### config.mk
export PLATFORM = ihp-sg13g2
export DESIGN_NAME = counter_seq_ctrl
export DESIGN_NICKNAME = d
export VERILOG_FILES = /design/src/rtl/counter_seq_ctrl_pkg.sv /design/src/rtl/counter_seq_ctrl_prescaler.sv /design/src/rtl/counter_seq_ctrl.sv
export SDC_FILE = /design/constraint.sdc
export NUM_CORES = 1
export LEC_CHECK = 0
export BUFFER_PORTS_ARGS = -buffer_cell sg13g2_buf_2
export CORE_MARGIN = 20
export CORE_UTILIZATION = 57
export CTS_BUF_LIST = sg13g2_buf_8
export DETAILED_ROUTE_END_ITERATION = 8
export PLACE_DENSITY = 0.83
export SKIP_LAST_GASP = 1
export SLEW_MARGIN = 20
export SYNTH_ARGS = -nofsm -noshare
export SYNTH_HDL_FRONTEND = slang
export SYNTH_SLANG_ARGS = --single-unit
export TNS_END_PERCENT = 20
### constraint.sdc
create_clock -name clock -period 1.4 [get_ports clock]
set_input_delay 0.28 -clock clock [delete_from_list [all_inputs] [get_ports clock]]
set_output_delay 0.28 -clock clock [all_outputs]
set_load 0.005 [all_outputs]
### src/rtl/counter_seq_ctrl_pkg.sv
// Shared types for the counter sequencer: FSM state encoding and
// the configuration bundle with its reset defaults.
package counter_seq_ctrl_pkg;

    localparam int CNT_W = 4;
    localparam int PRS_W = 8;

    typedef enum logic [1:0] {
        IDLE = 2'd0,
        RUN  = 2'd1,
        HOLD = 2'd2,
        DONE = 2'd3
    } state_e;

    typedef struct packed {
        logic [CNT_W-1:0] limit;
        logic [PRS_W-1:0] prescale;
        logic             periodic;
    } cfg_t;

    localparam logic [CNT_W-1:0] CFG_LIMIT_RST    = '1;
    localparam logic [PRS_W-1:0] CFG_PRESCALE_RST = '0;
    localparam logic             CFG_PERIODIC_RST = 1'b1;

    localparam cfg_t CFG_RST = '{
        limit:    CFG_LIMIT_RST,
        prescale: CFG_PRESCALE_RST,
        periodic: CFG_PERIODIC_RST
    };

endpackage

### src/rtl/counter_seq_ctrl_prescaler.sv
// Prescaler: emits a step strobe every (prescale+1) enabled cycles.
// Disabled cycles freeze the phase so a held run resumes exactly.
module counter_seq_ctrl_prescaler
    import counter_seq_ctrl_pkg::*;
#(
    parameter int PRE_W = PRS_W
) (
    input  logic             clock,
    input  logic             reset,
    input  logic             enable,
    input  logic             clear,
    input  logic [PRE_W-1:0] prescale,
    output logic             step
);

    logic [PRE_W-1:0] cnt_q;
    logic [PRE_W-1:0] cnt_d;

    always_comb begin
        cnt_d = cnt_q;
        step  = 1'b0;
        if (clear) begin
            cnt_d = '0;
        end else if (enable) begin
            if (cnt_q == prescale) begin
                cnt_d = '0;
                step  = 1'b1;
            end else begin
                cnt_d = cnt_q + 1'b1;
            end
        end
    end

    always_ff @(posedge clock or posedge reset) begin
        if (reset) begin
            cnt_q <= '0;
        end else begin
            cnt_q <= cnt_d;
        end
    end

endmodule

### src/rtl/counter_seq_ctrl.sv
// Counter sequencer: start/stop/hold FSM, config handshake and counter.
// COUNTER_SEQ_CTRL_STATS_EN adds a saturating wrap_count output.
module counter_seq_ctrl
    import counter_seq_ctrl_pkg::*;
#(
    parameter int WIDTH = CNT_W,
    parameter int PRE_W = PRS_W
) (
    input  logic             clock,
    input  logic             reset,
    input  logic             cfg_valid,
    output logic             cfg_ready,
    input  logic [WIDTH-1:0] cfg_limit,
    input  logic [PRE_W-1:0] cfg_prescale,
    input  logic             cfg_periodic,
    input  logic             cmd_start,
    input  logic             cmd_stop,
    output logic [WIDTH-1:0] count,
    output logic             busy,
    output logic             holding,
    output logic             wrap_pulse,
    output logic             toggle,
`ifdef COUNTER_SEQ_CTRL_STATS_EN
    output logic [15:0]      wrap_count,
`endif
    output logic             done
);

    state_e           state_q, state_d;
    cfg_t             cfg_q, cfg_d;
    logic [WIDTH-1:0] count_q, count_d;
    logic             toggle_q, toggle_d;
    logic             wrap_q, wrap_d;

    logic idle_or_done;
    logic start_new;
    logic hold_abort;
    logic pre_en;
    logic pre_clr;
    logic step;
    logic wrap_evt;

    assign idle_or_done = (state_q == IDLE) || (state_q == DONE);
    assign start_new    = idle_or_done && cmd_start && !cmd_stop;
    assign hold_abort   = (state_q == HOLD) && cmd_stop;
    assign pre_en       = (state_q == RUN) && !cmd_stop;
    assign pre_clr      = start_new || hold_abort;
    assign wrap_evt     = pre_en && step && (count_q == cfg_q.limit);

    counter_seq_ctrl_prescaler #(
        .PRE_W (PRE_W)
    ) u_prescaler (
        .clock    (clock),
        .reset    (reset),
        .enable   (pre_en),
        .clear    (pre_clr),
        .prescale (cfg_q.prescale),
        .step     (step)
    );

    always_comb begin
        state_d  = state_q;
        cfg_d    = cfg_q;
        count_d  = count_q;
        toggle_d = toggle_q;
        wrap_d   = 1'b0;
        if (cfg_valid && idle_or_done) begin
            cfg_d = '{
                limit:    cfg_limit,
                prescale: cfg_prescale,
                periodic: cfg_periodic
            };
        end
        unique case (state_q)
            IDLE, DONE: begin
                // stop wins over start; from DONE it returns to IDLE
                if (cmd_stop) begin
                    state_d = IDLE;
                end else if (cmd_start) begin
                    state_d = RUN;
                    count_d = '0;
                end
            end
            RUN: begin
                if (cmd_stop) begin
                    state_d = HOLD;
                end else if (wrap_evt) begin
                    count_d  = '0;
                    wrap_d   = 1'b1;
                    toggle_d = ~toggle_q;
                    if (!cfg_q.periodic) begin
                        state_d = DONE;
                    end
                end else if (step) begin
                    count_d = count_q + 1'b1;
                end
            end
            HOLD: begin
                if (cmd_stop) begin
                    state_d = IDLE;
                    count_d = '0;
                end else if (cmd_start) begin
                    state_d = RUN;
                end
            end
            default: state_d = IDLE;
        endcase
    end

    always_ff @(posedge clock or posedge reset) begin
        if (reset) begin
            state_q  <= IDLE;
            cfg_q    <= CFG_RST;
            count_q  <= '0;
            toggle_q <= 1'b0;
            wrap_q   <= 1'b0;
        end else begin
            state_q  <= state_d;
            cfg_q    <= cfg_d;
            count_q  <= count_d;
            toggle_q <= toggle_d;
            wrap_q   <= wrap_d;
        end
    end

    assign cfg_ready  = idle_or_done;
    assign count      = count_q;
    assign busy       = (state_q == RUN);
    assign holding    = (state_q == HOLD);
    assign done       = (state_q == DONE);
    assign wrap_pulse = wrap_q;
    assign toggle     = toggle_q;

`ifdef COUNTER_SEQ_CTRL_STATS_EN
    logic [15:0] wcnt_q, wcnt_d;

    always_comb begin
        wcnt_d = wcnt_q;
        if (start_new) begin
            wcnt_d = '0;
        end else if (wrap_evt && (wcnt_q != 16'hFFFF)) begin
            wcnt_d = wcnt_q + 16'd1;
        end
    end

    always_ff @(posedge clock or posedge reset) begin
        if (reset) begin
            wcnt_q <= '0;
        end else begin
            wcnt_q <= wcnt_d;
        end
    end

    assign wrap_count = wcnt_q;
`endif

endmodule

# Word level (Yosys, flattened, before mapping)
# Index checks and enable logic that the tools add are counted.
[op_classes]
n_reduce_logical = 17
add_sub_neg = 2
bitwise = 2
n_mux = 22
n_eq_ne = 13
[ops]
columns = ["cell", "n"]
rows = [
  ["4-bit 2-to-1 mux", 6],
  ["8-bit 2-to-1 mux", 3],
  ["4-bit one-hot mux with 3 select lines", 1],
  ["2-bit 2-to-1 mux", 5],
  ["8-bit by 1-bit adder with 8-bit output, second input constant", 1],
  ["8-bit == test", 1],
  ["2-bit != test, second input constant", 4],
  ["1-bit logical AND", 7],
  ["1-bit 2-to-1 mux", 6],
  ["3-bit by 1-bit != test with 1-bit output, second input constant", 2],
  ["3-bit AND reduction", 2],
  ["5-bit AND reduction", 1],
  ["4-bit by 1-bit adder with 4-bit output, second input constant", 1],
  ["2-bit == test, second input constant", 2],
  ["4-bit == test", 1],
  ["2-bit one-hot mux with 2 select lines", 1],
  ["3-bit by 2-bit != test with 1-bit output, second input constant", 1],
  ["3-bit != test, second input constant", 1],
  ["3-bit OR reduction", 1],
  ["2-bit by 1-bit == test with 1-bit output, second input constant", 1],
  ["2-bit logical NOT", 1],
  ["1-bit logical OR", 2],
  ["1-bit NOT", 2],
  ["2-bit nonzero test", 1],
  ["2 further kinds", 2],
]
[word_totals]
reg_bits = 29
out_inout_bits = 10

# Logic depth before layout (Yosys ltp)
# Gate-level depths: netlist of the first run.
[depth]
ltp_word = 11
ltp_mapped = 9

# Modules after synthesis
# A second synthesis of the first run with hierarchy kept.
[hier_totals]
hier_cells = 143
hier_area_um2 = 2612.7
[by_module_without_submodules]
columns = ["mod", "area_per_inst_um2", "seq_area_each_um2", "instances", "cells_each"]
rows = [
  ["counter_seq_ctrl", 1767.2, 1028.8, 1, 92],
  ["counter_seq_ctrl_prescaler", 845.5, 391.9, 1, 51],
]

# Worst setup path after synthesis of the first run
# No wires, ideal clock.
[synth_timing]
path_kind = "input to register"
start = "input cmd_stop"
end = "register u_prescaler.cnt_q[5]"
slack_ns = 0.306
setup_time_ns = 0.121
stages = 8
arrival_ns = 0.973
path_buffers = 2
cell_sequence = "buf_8 > nor2b_2 > a22oi_1 > and3_1 > buf_4 > nand4_1 > xor2_1 > nor2_1"
[synth_between]
elab_chain_len = 4
elab_cells_between_ends = 7
classes_between = "1 x mux; 6 x reduce/logical"
[synth_lines]
columns = ["item", "line", "text"]
rows = [
  ["start, declared", "counter_seq_ctrl.sv:17", "input logic cmd_stop,"],
  ["1-bit logical NOT", "counter_seq_ctrl.sv:44, counter_seq_ctrl.sv:46", ""],
  ["1-bit logical AND", "counter_seq_ctrl.sv:44", "assign start_new = idle_or_done && cmd_start && !cmd_stop;"],
  ["1-bit logical OR", "counter_seq_ctrl.sv:47", "assign pre_clr = start_new || hold_abort;"],
  ["8-bit 2-to-1 mux / 2-bit nonzero test (equally long branches)", "--", ""],
  ["end signal, assigned", "counter_seq_ctrl_prescaler.sv:38", "cnt_q <= cnt_d;"],
  ["end, declared", "counter_seq_ctrl_prescaler.sv:16", "logic [PRE_W-1:0] cnt_q;"],
]
# Parallel ways exist; a longest one is shown, timed or not.
# A chain may end at the register's enable or synchronous reset.

# Worst setup path after layout of the first run
[layout_timing]
start = "register state_q[0]"
end = "register u_prescaler.cnt_q[5]"
[layout_between]
elab_chain_len = 6
elab_cells_between_ends = 12
classes_between = "3 x eq/ne; 1 x mux; 8 x reduce/logical"
[layout_lines]
columns = ["item", "line", "text"]
rows = [
  ["start, declared", "counter_seq_ctrl.sv:29", "state_e state_q, state_d;"],
  ["start signal, assigned", "counter_seq_ctrl.sv:118", "state_q <= state_d;"],
  ["2-bit == test / 2-bit logical NOT (equally long branches)", "counter_seq_ctrl.sv:43", "assign idle_or_done = (state_q == IDLE) || (state_q == DONE);"],
  ["1-bit logical OR", "counter_seq_ctrl.sv:43", ""],
  ["1-bit logical AND (2 in a row)", "counter_seq_ctrl.sv:44", ""],
  ["1-bit logical OR", "counter_seq_ctrl.sv:47", ""],
  ["8-bit 2-to-1 mux / 2-bit nonzero test (equally long branches)", "--", ""],
]
# Parallel ways exist; a longest one is shown, timed or not.

==> results.toml, run 1 <==
[die]
coreArea_sq_um = 4380
nWellTaps = 0
die_w_um = 109
die_area_sq_um = 11800
row_count = 17
io_pins = 28
start_util = 0.614
die_y_um = 109

[worst_setup_path]
slowest_delay_ns = 0.25
startpoint_type = "register"
worstPathArrival_ns = 1.25
cp-endpoint = "u_prescaler.cnt_q[5]$_DFFE_PP0P_"
reg2reg_to = "u_prescaler.cnt_q[5]$_DFFE_PP0P_"
startpoint = "state_q[0]$_DFFE_PP0P_"
cp_cell_sequence = "nand2_1, a22oi_1, and3_1, nand4_1, xor2_1, nor2_1"
cp.buffers_inverters = 0
critPathRequiredTime_ns = 1.44
critical-path-slowest-cell = "dfrbpq_1"
end_kind = "register"
crit_type = "reg2reg"
cp_max_fo = 8
reg2reg_depth = 6
path_delay_family = "simple AND/OR/NAND/NOR gates"
rrSetupSlack_ns = 0.19
path_depth = 6
worstReg2RegStart = "state_q[0]$_DFFE_PP0P_"

[clock_tree]
numCtsBuffers = 9
cts_hold_buf = 0
cts_buffer_depth = 2
clock-root-buffer = "buf_8"
htree_levels = 3
cts_resized = 0
cts.sinks = 29
cts_setup_buffers = 0
clkTransAtPathRegs_ns = 0.02
cts_tree = "done"
clk_latency_ns = 0.17

[timing]
min_period_ns = 1.21
skew_ns = 0.00275
rsz0062_at_grt = "no"
maxSlewViolCount = 0
relSlewSlack = 0.906
tightest_slew_ns = 0.237
fmax_mhz = 825
fin_crit_sh = 0.866
setup_tns_ns = 0
setup_violations = 0
drv_fanout = 0
fin_ws_ns = 0.187
hold_viol = 0
hold_slack_ns = 0.253

[placed_design]
io_buffers = 27
dp_cells = 172
place_ws_ns = 0.136
dp_hpwl_mm = 3.41
gp_congestion = 0.553
placed_cell_area_sq_um = 2880

[power_and_ir_drop]
p_per_area_nw_per_um2 = 780
power_mw = 2.43
vdd_drop_max_mv = 10.9
power_leakage_nw = 101

[yosys]
postSynthCellCount = 142
avgSynthCellArea_sq_um = 18.9
synth_largest_area_cell = "dfrbpq_1"
yosys.area_share.simple = 0.166
synthFlopType = "dfrbpq_1"
synth.mux.area_fraction = 0.0608
syn-num-nets = 160
synth_compound_area_frac = 0.0803
ys_seq_area_frac = 0.529
yosys-top-cells-area = "dfrbpq_1 (53%), xnor2_1 (7.6%), mux2_1 (6.1%), o21ai_1 (4.1%), nand2_1 (3.8%)"
synth_top_area_share = 0.529
synth_comb_area_leader = "simple AND/OR/NAND/NOR gates"
ys_types = 26
synthesis.area_sq_um = 2690
yosys_warnings = 1
synth_xor_area_frac = 0.108
synth.ff_latch_count = 29

[detailed_routing]
drt_iter0_drc = 65
drcViolationCount = 0
drt-vias-per-instance = 5.82
dr.pass1.iters = 4
routed_wl_mm = 4.32
ant_nets = 0
wire_per_inst_um = 23.5
vias = 1071

[final_layout]
drive_gt1_frac = 0.223
nets = 201
diodes = 0
design_area_sq_um = 3110
fin_util = 0.710
multi_input_area_sq_um = 1120
fillers = 197
stdcell_count = 184
area_growth_pct = 15.7
seq_area_sq_um = 1420

[job]
cap_violations = 0

[global_route]
grt_pass1_vias = 1122
overflow = 0
antenna_found_initial = 0
grt_max_degree = 9
groute.usage.overall = 0.0558
grt_pass1_wl_mm = 7.08

[status]
status = "completed"

[hold_path]
hold_class = "in2reg"
[routing by layer]
layer   up-vias  wire length, um  global-route usage
Metal5        -                0                   0
Metal2      465             2370               0.148
Metal1      586                -                   -
Metal3       20             1860              0.0839
Metal4        0               93                   0
[synthesized netlist by cell type (2+ instances only)]
cell type	instances
nor4_1	2
nor2_1	12
xnor2_1	14
xor2_1	6
and3_1	2
nand4_1	4
nand3_1	2
buf_4	2
and2_1	7
inv_1	5
o21ai_1	12
a22oi_1	4
nand2_1	14
buf_8	4
nor2b_1	2
dfrbpq_1	29
mux2_1	9
a21oi_1	4
[worst min-delay path by stage]
stage | from | end | slack (ns) | cells after the start
floorplan | cfg_q[0]$_DFFE_PP1P_ | cfg_q[0]$_DFFE_PP1P_ | 0.26 | 2
global placement | toggle$_DFFE_PP0P_ | toggle$_DFFE_PP0P_ | 0.26 | 1
detailed placement | toggle$_DFFE_PP0P_ | toggle$_DFFE_PP0P_ | 0.28 | 1
CTS | cfg_limit[0] | cfg_q[9]$_DFFE_PP1P_ | 0.25 | 2
global route | cfg_limit[0] | cfg_q[9]$_DFFE_PP1P_ | 0.25 | 2
finish | cfg_limit[0] | cfg_q[9]$_DFFE_PP1P_ | 0.25 | 2
[cell families (layout without fill, tap and decap cells)]
family,after synthesis,count (layout)
buffers and inverters,11,53
DFF,29,29
AOI/OAI and AO/OA,22,22
xor gates and xnor gates,20,20
and+or+nand+nor,51,51
muxes,9,9
[where the power goes]
part | total [mW] | switching (mW) | internal (mW)
Sequential | 1.39 | 0.0884 | 1.31
Clock | 0.712 | 0.235 | 0.476
Combinational | 0.321 | 0.144 | 0.177
[flip-flops by register name, summed over array words and instances, names as in the netlist]
register,count
cfg_q,13
count,4
state_q,2
toggle,1
u_prescaler.cnt_q,8
wrap_pulse,1
[cells in the final DEF (no fill, tap or decap), drive strengths merged]
cell type and n:
nand2b 1, mux2 9, and3 2, xor2 6
o21ai 12, nand2 15, nor2b 3, nor2 13
nand4 4, dfrbpq 29, xnor2 14, a22oi 4
nor4 2, or2 1, buf 45, and2 7
nand3 2, or4 1, a21oi 4, a21o 2
inv 8
[cell type report]
cell class              instances  share of cell area
inverters                       5             0.00875
clock inverters                 3             0.00525
multi-input cells             102               0.359
repair buffers                 36               0.102
clock buffers                   9              0.0683
flip-flops and latches         29               0.457
Note: power is estimated with default switching activity, not from simulation.
==> inputs of run 2 (changes only) <==
--- a/config.mk
+++ b/config.mk
@@ -11,6 +11,7 @@
 export CTS_BUF_LIST = sg13g2_buf_8
 export DETAILED_ROUTE_END_ITERATION = 8
 export PLACE_DENSITY = 0.83
+export RECOVER_POWER = 50
 export SKIP_LAST_GASP = 1
 export SLEW_MARGIN = 20
 export SYNTH_ARGS = -nofsm -noshare
==> results.toml, run 2 (synthesized netlist as in run 1, its figures left out) <==
[status]
status = "completed"

[final_layout]
design_area_sq_um = 3100
nets = 201
seq_area_sq_um = 1420
stdcell_count = 184
drive_gt1_frac = 0.201
regMostFlops = "cfg_q"
largest_register_ffs = 13
diodes = 0
area_growth_pct = 15.5
fillers = 200
layout.cells.most_common = "dfrbpq_1"
multi_input_area_sq_um = 1120
layout_common_cells = "dfrbpq_1 (29), buf_2 (23), nand2_1 (14), xnor2_1 (14)"

[timing]
tightest_slew_ns = 0.237
drv_fanout = 0
fin_crit_sh = 0.866
relSlewSlack = 0.906
setup_violations = 0
hold_viol = 0
rsz0062_at_grt = "no"
skew_ns = 0.00271
setup_tns_ns = 0
maxSlewViolCount = 0
fmax_mhz = 825
min_period_ns = 1.21

[clock_tree]
htree_levels = 3
clk_latency_ns = 0.17
cts_hold_buf = 0
cts_tree = "done"
clkTransAtPathRegs_ns = 0.02
cts.sinks = 29
clock-root-buffer = "buf_8"
cts_buffer_depth = 2
cts_resized = 0
cts_setup_buffers = 0
numCtsBuffers = 9

[worst_setup_path]
slowest_delay_ns = 0.25
critical-path-slowest-cell = "dfrbpq_1"
worstPathArrival_ns = 1.25
cp_cell_sequence = "nand2_1, a22oi_1, and3_1, nand4_1, xor2_1, nor2_1"
crit_type = "reg2reg"
end_kind = "register"
startpoint_type = "register"
cp_max_fo = 8
critPathRequiredTime_ns = 1.44

[die]
start_util = 0.614
row_count = 17
die_w_um = 109
die_y_um = 109
coreArea_sq_um = 4380
nWellTaps = 0
io_pins = 28
die_area_sq_um = 11800

[placed_design]
dp_hpwl_mm = 3.41
gp_congestion = 0.553
placed_cell_area_sq_um = 2880
io_buffers = 27
dp_cells = 172

[power_and_ir_drop]
swShare = 0.193
vdd_drop_max_mv = 10.9
switchingPower_mw = 0.468
p_int_mw = 1.95
p_per_area_nw_per_um2 = 781
power_leakage_nw = 101
power_frac_comb = 0.131
clock_power_share = 0.294
pwr-share-seq = 0.575

[global_route]
use_metal3 = 0.0839
metal4_usage = 0
grt_pass1_wl_mm = 7.08
overflow = 0
antenna_found_initial = 0
grt_max_degree = 9
groute.usage.overall = 0.0558
grt_use_metal2 = 0.148
grt_pass1_vias = 1122
grt.busiest_layer = "Metal2"

[detailed_routing]
drt_iter0_drc = 66
routed_wl_mm = 4.32
dr.pass1.iters = 4
vias = 1065
drt-vias-per-instance = 5.79
ant_nets = 0
wire_per_inst_um = 23.5
drcViolationCount = 0

[job]
cap_violations = 0

[hold_path]
hold_class = "in2reg"
-- run 2: cell count changes in the layout (fill, tap and decap cells not counted) --
cell	previous run	this run
buf_1	8	12
buf_2	27	23
-- run 2: final timing paths --
path	from	endpoint	slack [ns]	cells after the start
min in group asynchronous	reset	cfg_q[4]$_DFFE_PP0P_	0.46	2
hold / removal	cfg_limit[0]	cfg_q[9]$_DFFE_PP1P_	0.25	2
max in group asynchronous	reset	u_prescaler.cnt_q[3]$_DFFE_PP0P_	0.66	3
setup / recovery	state_q[0]$_DFFE_PP0P_	u_prescaler.cnt_q[5]$_DFFE_PP0P_	0.19	6
hold reg to reg	toggle$_DFFE_PP0P_	toggle$_DFFE_PP0P_	0.28	1
setup reg to reg	state_q[0]$_DFFE_PP0P_	u_prescaler.cnt_q[5]$_DFFE_PP0P_	0.19	6
-- run 2: routing by layer --
metal	share of wire	routed length (um)	up-vias
Metal4	0.022	93	0
Metal2	0.55	2380	459
Metal1	-	-	586
Metal3	0.43	1840	20
Metal5	0	0	-
-- run 2: cell type report --
| cell class | count | share of cell area |
|---|---|---|
| clock buffers | 9 | 0.0684 |
| clock inverters | 3 | 0.00526 |
| inverters | 5 | 0.00877 |
| multi-input cells | 102 | 0.360 |
| flip-flops and latches | 29 | 0.458 |
| repair buffers | 36 | 0.100 |
-- run 2: power by group through the flow --
stage                     Sequential [mW]  Clock (mW)  Combinational, mW
after global routing                 1.41       0.759              0.347
final                                1.39       0.712              0.317
after detailed placement             1.41           0              0.320
after global placement               1.40           0              0.309
after CTS                            1.40       0.720              0.324
after floorplan                      1.38           0              0.250
-- run 2: critical path, delay by kind of cell (launching register included) --
| family | cells | cell delay, ns |
|---|---|---|
| XOR/XNOR | 1 | 0.13 |
| flip-flops | 1 | 0.25 |
| AND/OR/NAND/NOR | 4 | 0.58 |
| AO/OA/AOI/OAI | 1 | 0.13 |
-- run 2: per-stage QoR --
stage / hold slack [ns] / setup slack, ns / total power [mW] / util
after floorplan: 0.263 / 0.306 / 1.63 / -
after global placement: 0.265 / 0.213 / 1.71 / 0.658
after detailed placement: 0.277 / 0.136 / 1.73 / 0.658
after CTS: 0.249 / 0.195 / 2.44 / 0.710
after global routing: 0.246 / 0.0640 / 2.52 / 0.708
final: 0.253 / 0.187 / 2.42 / 0.708
==> inputs of run 3 (changes only) <==
--- a/config.mk
+++ b/config.mk
@@ -5,7 +5,7 @@
 export SDC_FILE = /design/constraint.sdc
 export NUM_CORES = 1
 export LEC_CHECK = 0
-export BUFFER_PORTS_ARGS = -buffer_cell sg13g2_buf_2
+export BUFFER_PORTS_ARGS = -buffer_cell sg13g2_buf_1
 export CORE_MARGIN = 20
 export CORE_UTILIZATION = 57
 export CTS_BUF_LIST = sg13g2_buf_8
==> results.toml, run 3 (synthesized netlist as in run 1, its figures left out) <==
[status]
status = "completed"

[placed_design]
placed_cell_area_sq_um = 2830
io_buffers = 27
dp_hpwl_mm = 3.33
gp_congestion = 0.554

[die]
row_count = 17
die_w_um = 109
io_pins = 28
die_y_um = 109
start_util = 0.614
nWellTaps = 0
die_area_sq_um = 11800
coreArea_sq_um = 4380

[timing]
setup_violations = 0
maxSlewViolCount = 0
rsz0062_at_grt = "no"
skew_ns = 0.00154
drv_fanout = 0
setup_tns_ns = 0
hold_slack_ns = 0.257
fmax_mhz = 819
tightest_slew_ns = 0.218
fin_crit_sh = 0.872
hold_viol = 0
min_period_ns = 1.22
relSlewSlack = 0.913

[worst_setup_path]
startpoint_type = "register"
end_kind = "register"
cp_max_fo = 8
rrSetupSlack_ns = 0.18
critPathRequiredTime_ns = 1.44
critical-path-slowest-cell = "dfrbpq_1"
slowest_delay_ns = 0.25
cp_cell_sequence = "nand2_1, a22oi_1, and3_1, nand4_1, xor2_1, nor2_1"
crit_type = "reg2reg"
worstPathArrival_ns = 1.26

[power_and_ir_drop]
p_per_area_nw_per_um2 = 790
power_leakage_nw = 102
vdd_drop_max_mv = 4.90
power_mw = 2.41

[detailed_routing]
vias = 1100
drt-metal2-wl_mm = 2.30
dr_wl_metal4_um = 85
routed_wl_mm = 4.28
wire_per_inst_um = 23.3
dr.pass1.iters = 4
ant_nets = 0
wl_metal3_mm = 1.90
drt_iter0_drc = 47
drt-vias-per-instance = 5.98
drcViolationCount = 0

[final_layout]
fin_util = 0.697
drive_gt1_frac = 0.0707
area_growth_pct = 13.6
layout.cells.most_common = "buf_1"
largest_register_ffs = 13
diodes = 0
layout_common_cells = "buf_1 (36), dfrbpq_1 (29), nand2_1 (14), xnor2_1 (14)"
design_area_sq_um = 3050
fillers = 205
nets = 201
regMostFlops = "cfg_q"

[global_route]
grt_max_degree = 9
metal4_usage = 0
antenna_found_initial = 0
use_metal3 = 0.0815
groute.usage.overall = 0.0555
grt_use_metal2 = 0.149
overflow = 0
grt_pass1_wl_mm = 7.08
grt_pass1_vias = 1100
grt.busiest_layer = "Metal2"

[clock_tree]
cts_hold_buf = 0
cts.sinks = 29
htree_levels = 3
numCtsBuffers = 9
cts_setup_buffers = 0
cts_resized = 0
clock-root-buffer = "buf_8"
cts_buffer_depth = 2
clk_latency_ns = 0.16
clkTransAtPathRegs_ns = 0.02
cts_tree = "done"

[hold_path]
hold_class = "in2reg"

[job]
cap_violations = 0
==> run 3: critical path, delay by kind of cell (launching register included) <==
kind	cells	cell delay, ns
AO/OA/AOI/OAI	1	0.12
XOR/XNOR	1	0.15
AND/OR/NAND/NOR	4	0.59
flip-flops	1	0.25
==> run 3: stage by stage <==
step,worst slack (ns),cells
after floorplan,0.306,142
after global placement,0.195,172
after detailed placement,0.128,172
after CTS,0.195,184
after global routing,0.0780,184
final,0.180,184
==> run 3: layout make-up <==
type / instances / area, sq um / area share
clock inverters: 3 / 16.3 / 0.00535
flip-flops and latches: 29 / 1420 / 0.465
repair buffers: 36 / 261 / 0.0856
inverters: 5 / 27.2 / 0.00891
clock buffers: 9 / 212 / 0.0695
multi-input cells: 102 / 1120 / 0.365
==> run 3: path summary, 6_finish.rpt <==
kind,to,cells past startpoint,from
worst max-delay path,u_prescaler.cnt_q[5]$_DFFE_PP0P_,6,state_q[0]$_DFFE_PP0P_
worst min-delay path,cfg_q[9]$_DFFE_PP1P_,2,cfg_limit[0]
worst max register to register,u_prescaler.cnt_q[5]$_DFFE_PP0P_,6,state_q[0]$_DFFE_PP0P_
worst min register to register,toggle$_DFFE_PP0P_,1,toggle$_DFFE_PP0P_
max in group asynchronous,cfg_q[1]$_DFFE_PP0P_,3,reset
min in group asynchronous,cfg_q[9]$_DFFE_PP1P_,2,reset
==> run 3: where the power goes <==
group	total (mW)	switching (mW)	internal, mW
Combinational	0.302	0.142	0.160
Clock	0.711	0.235	0.476
Sequential	1.40	0.0922	1.31
==> run 3: layer usage <==
layer,vias to the layer above,part of all wire
Metal5,-,0
Metal4,0,0.020
Metal3,20,0.44
Metal2,497,0.54
Metal1,583,-
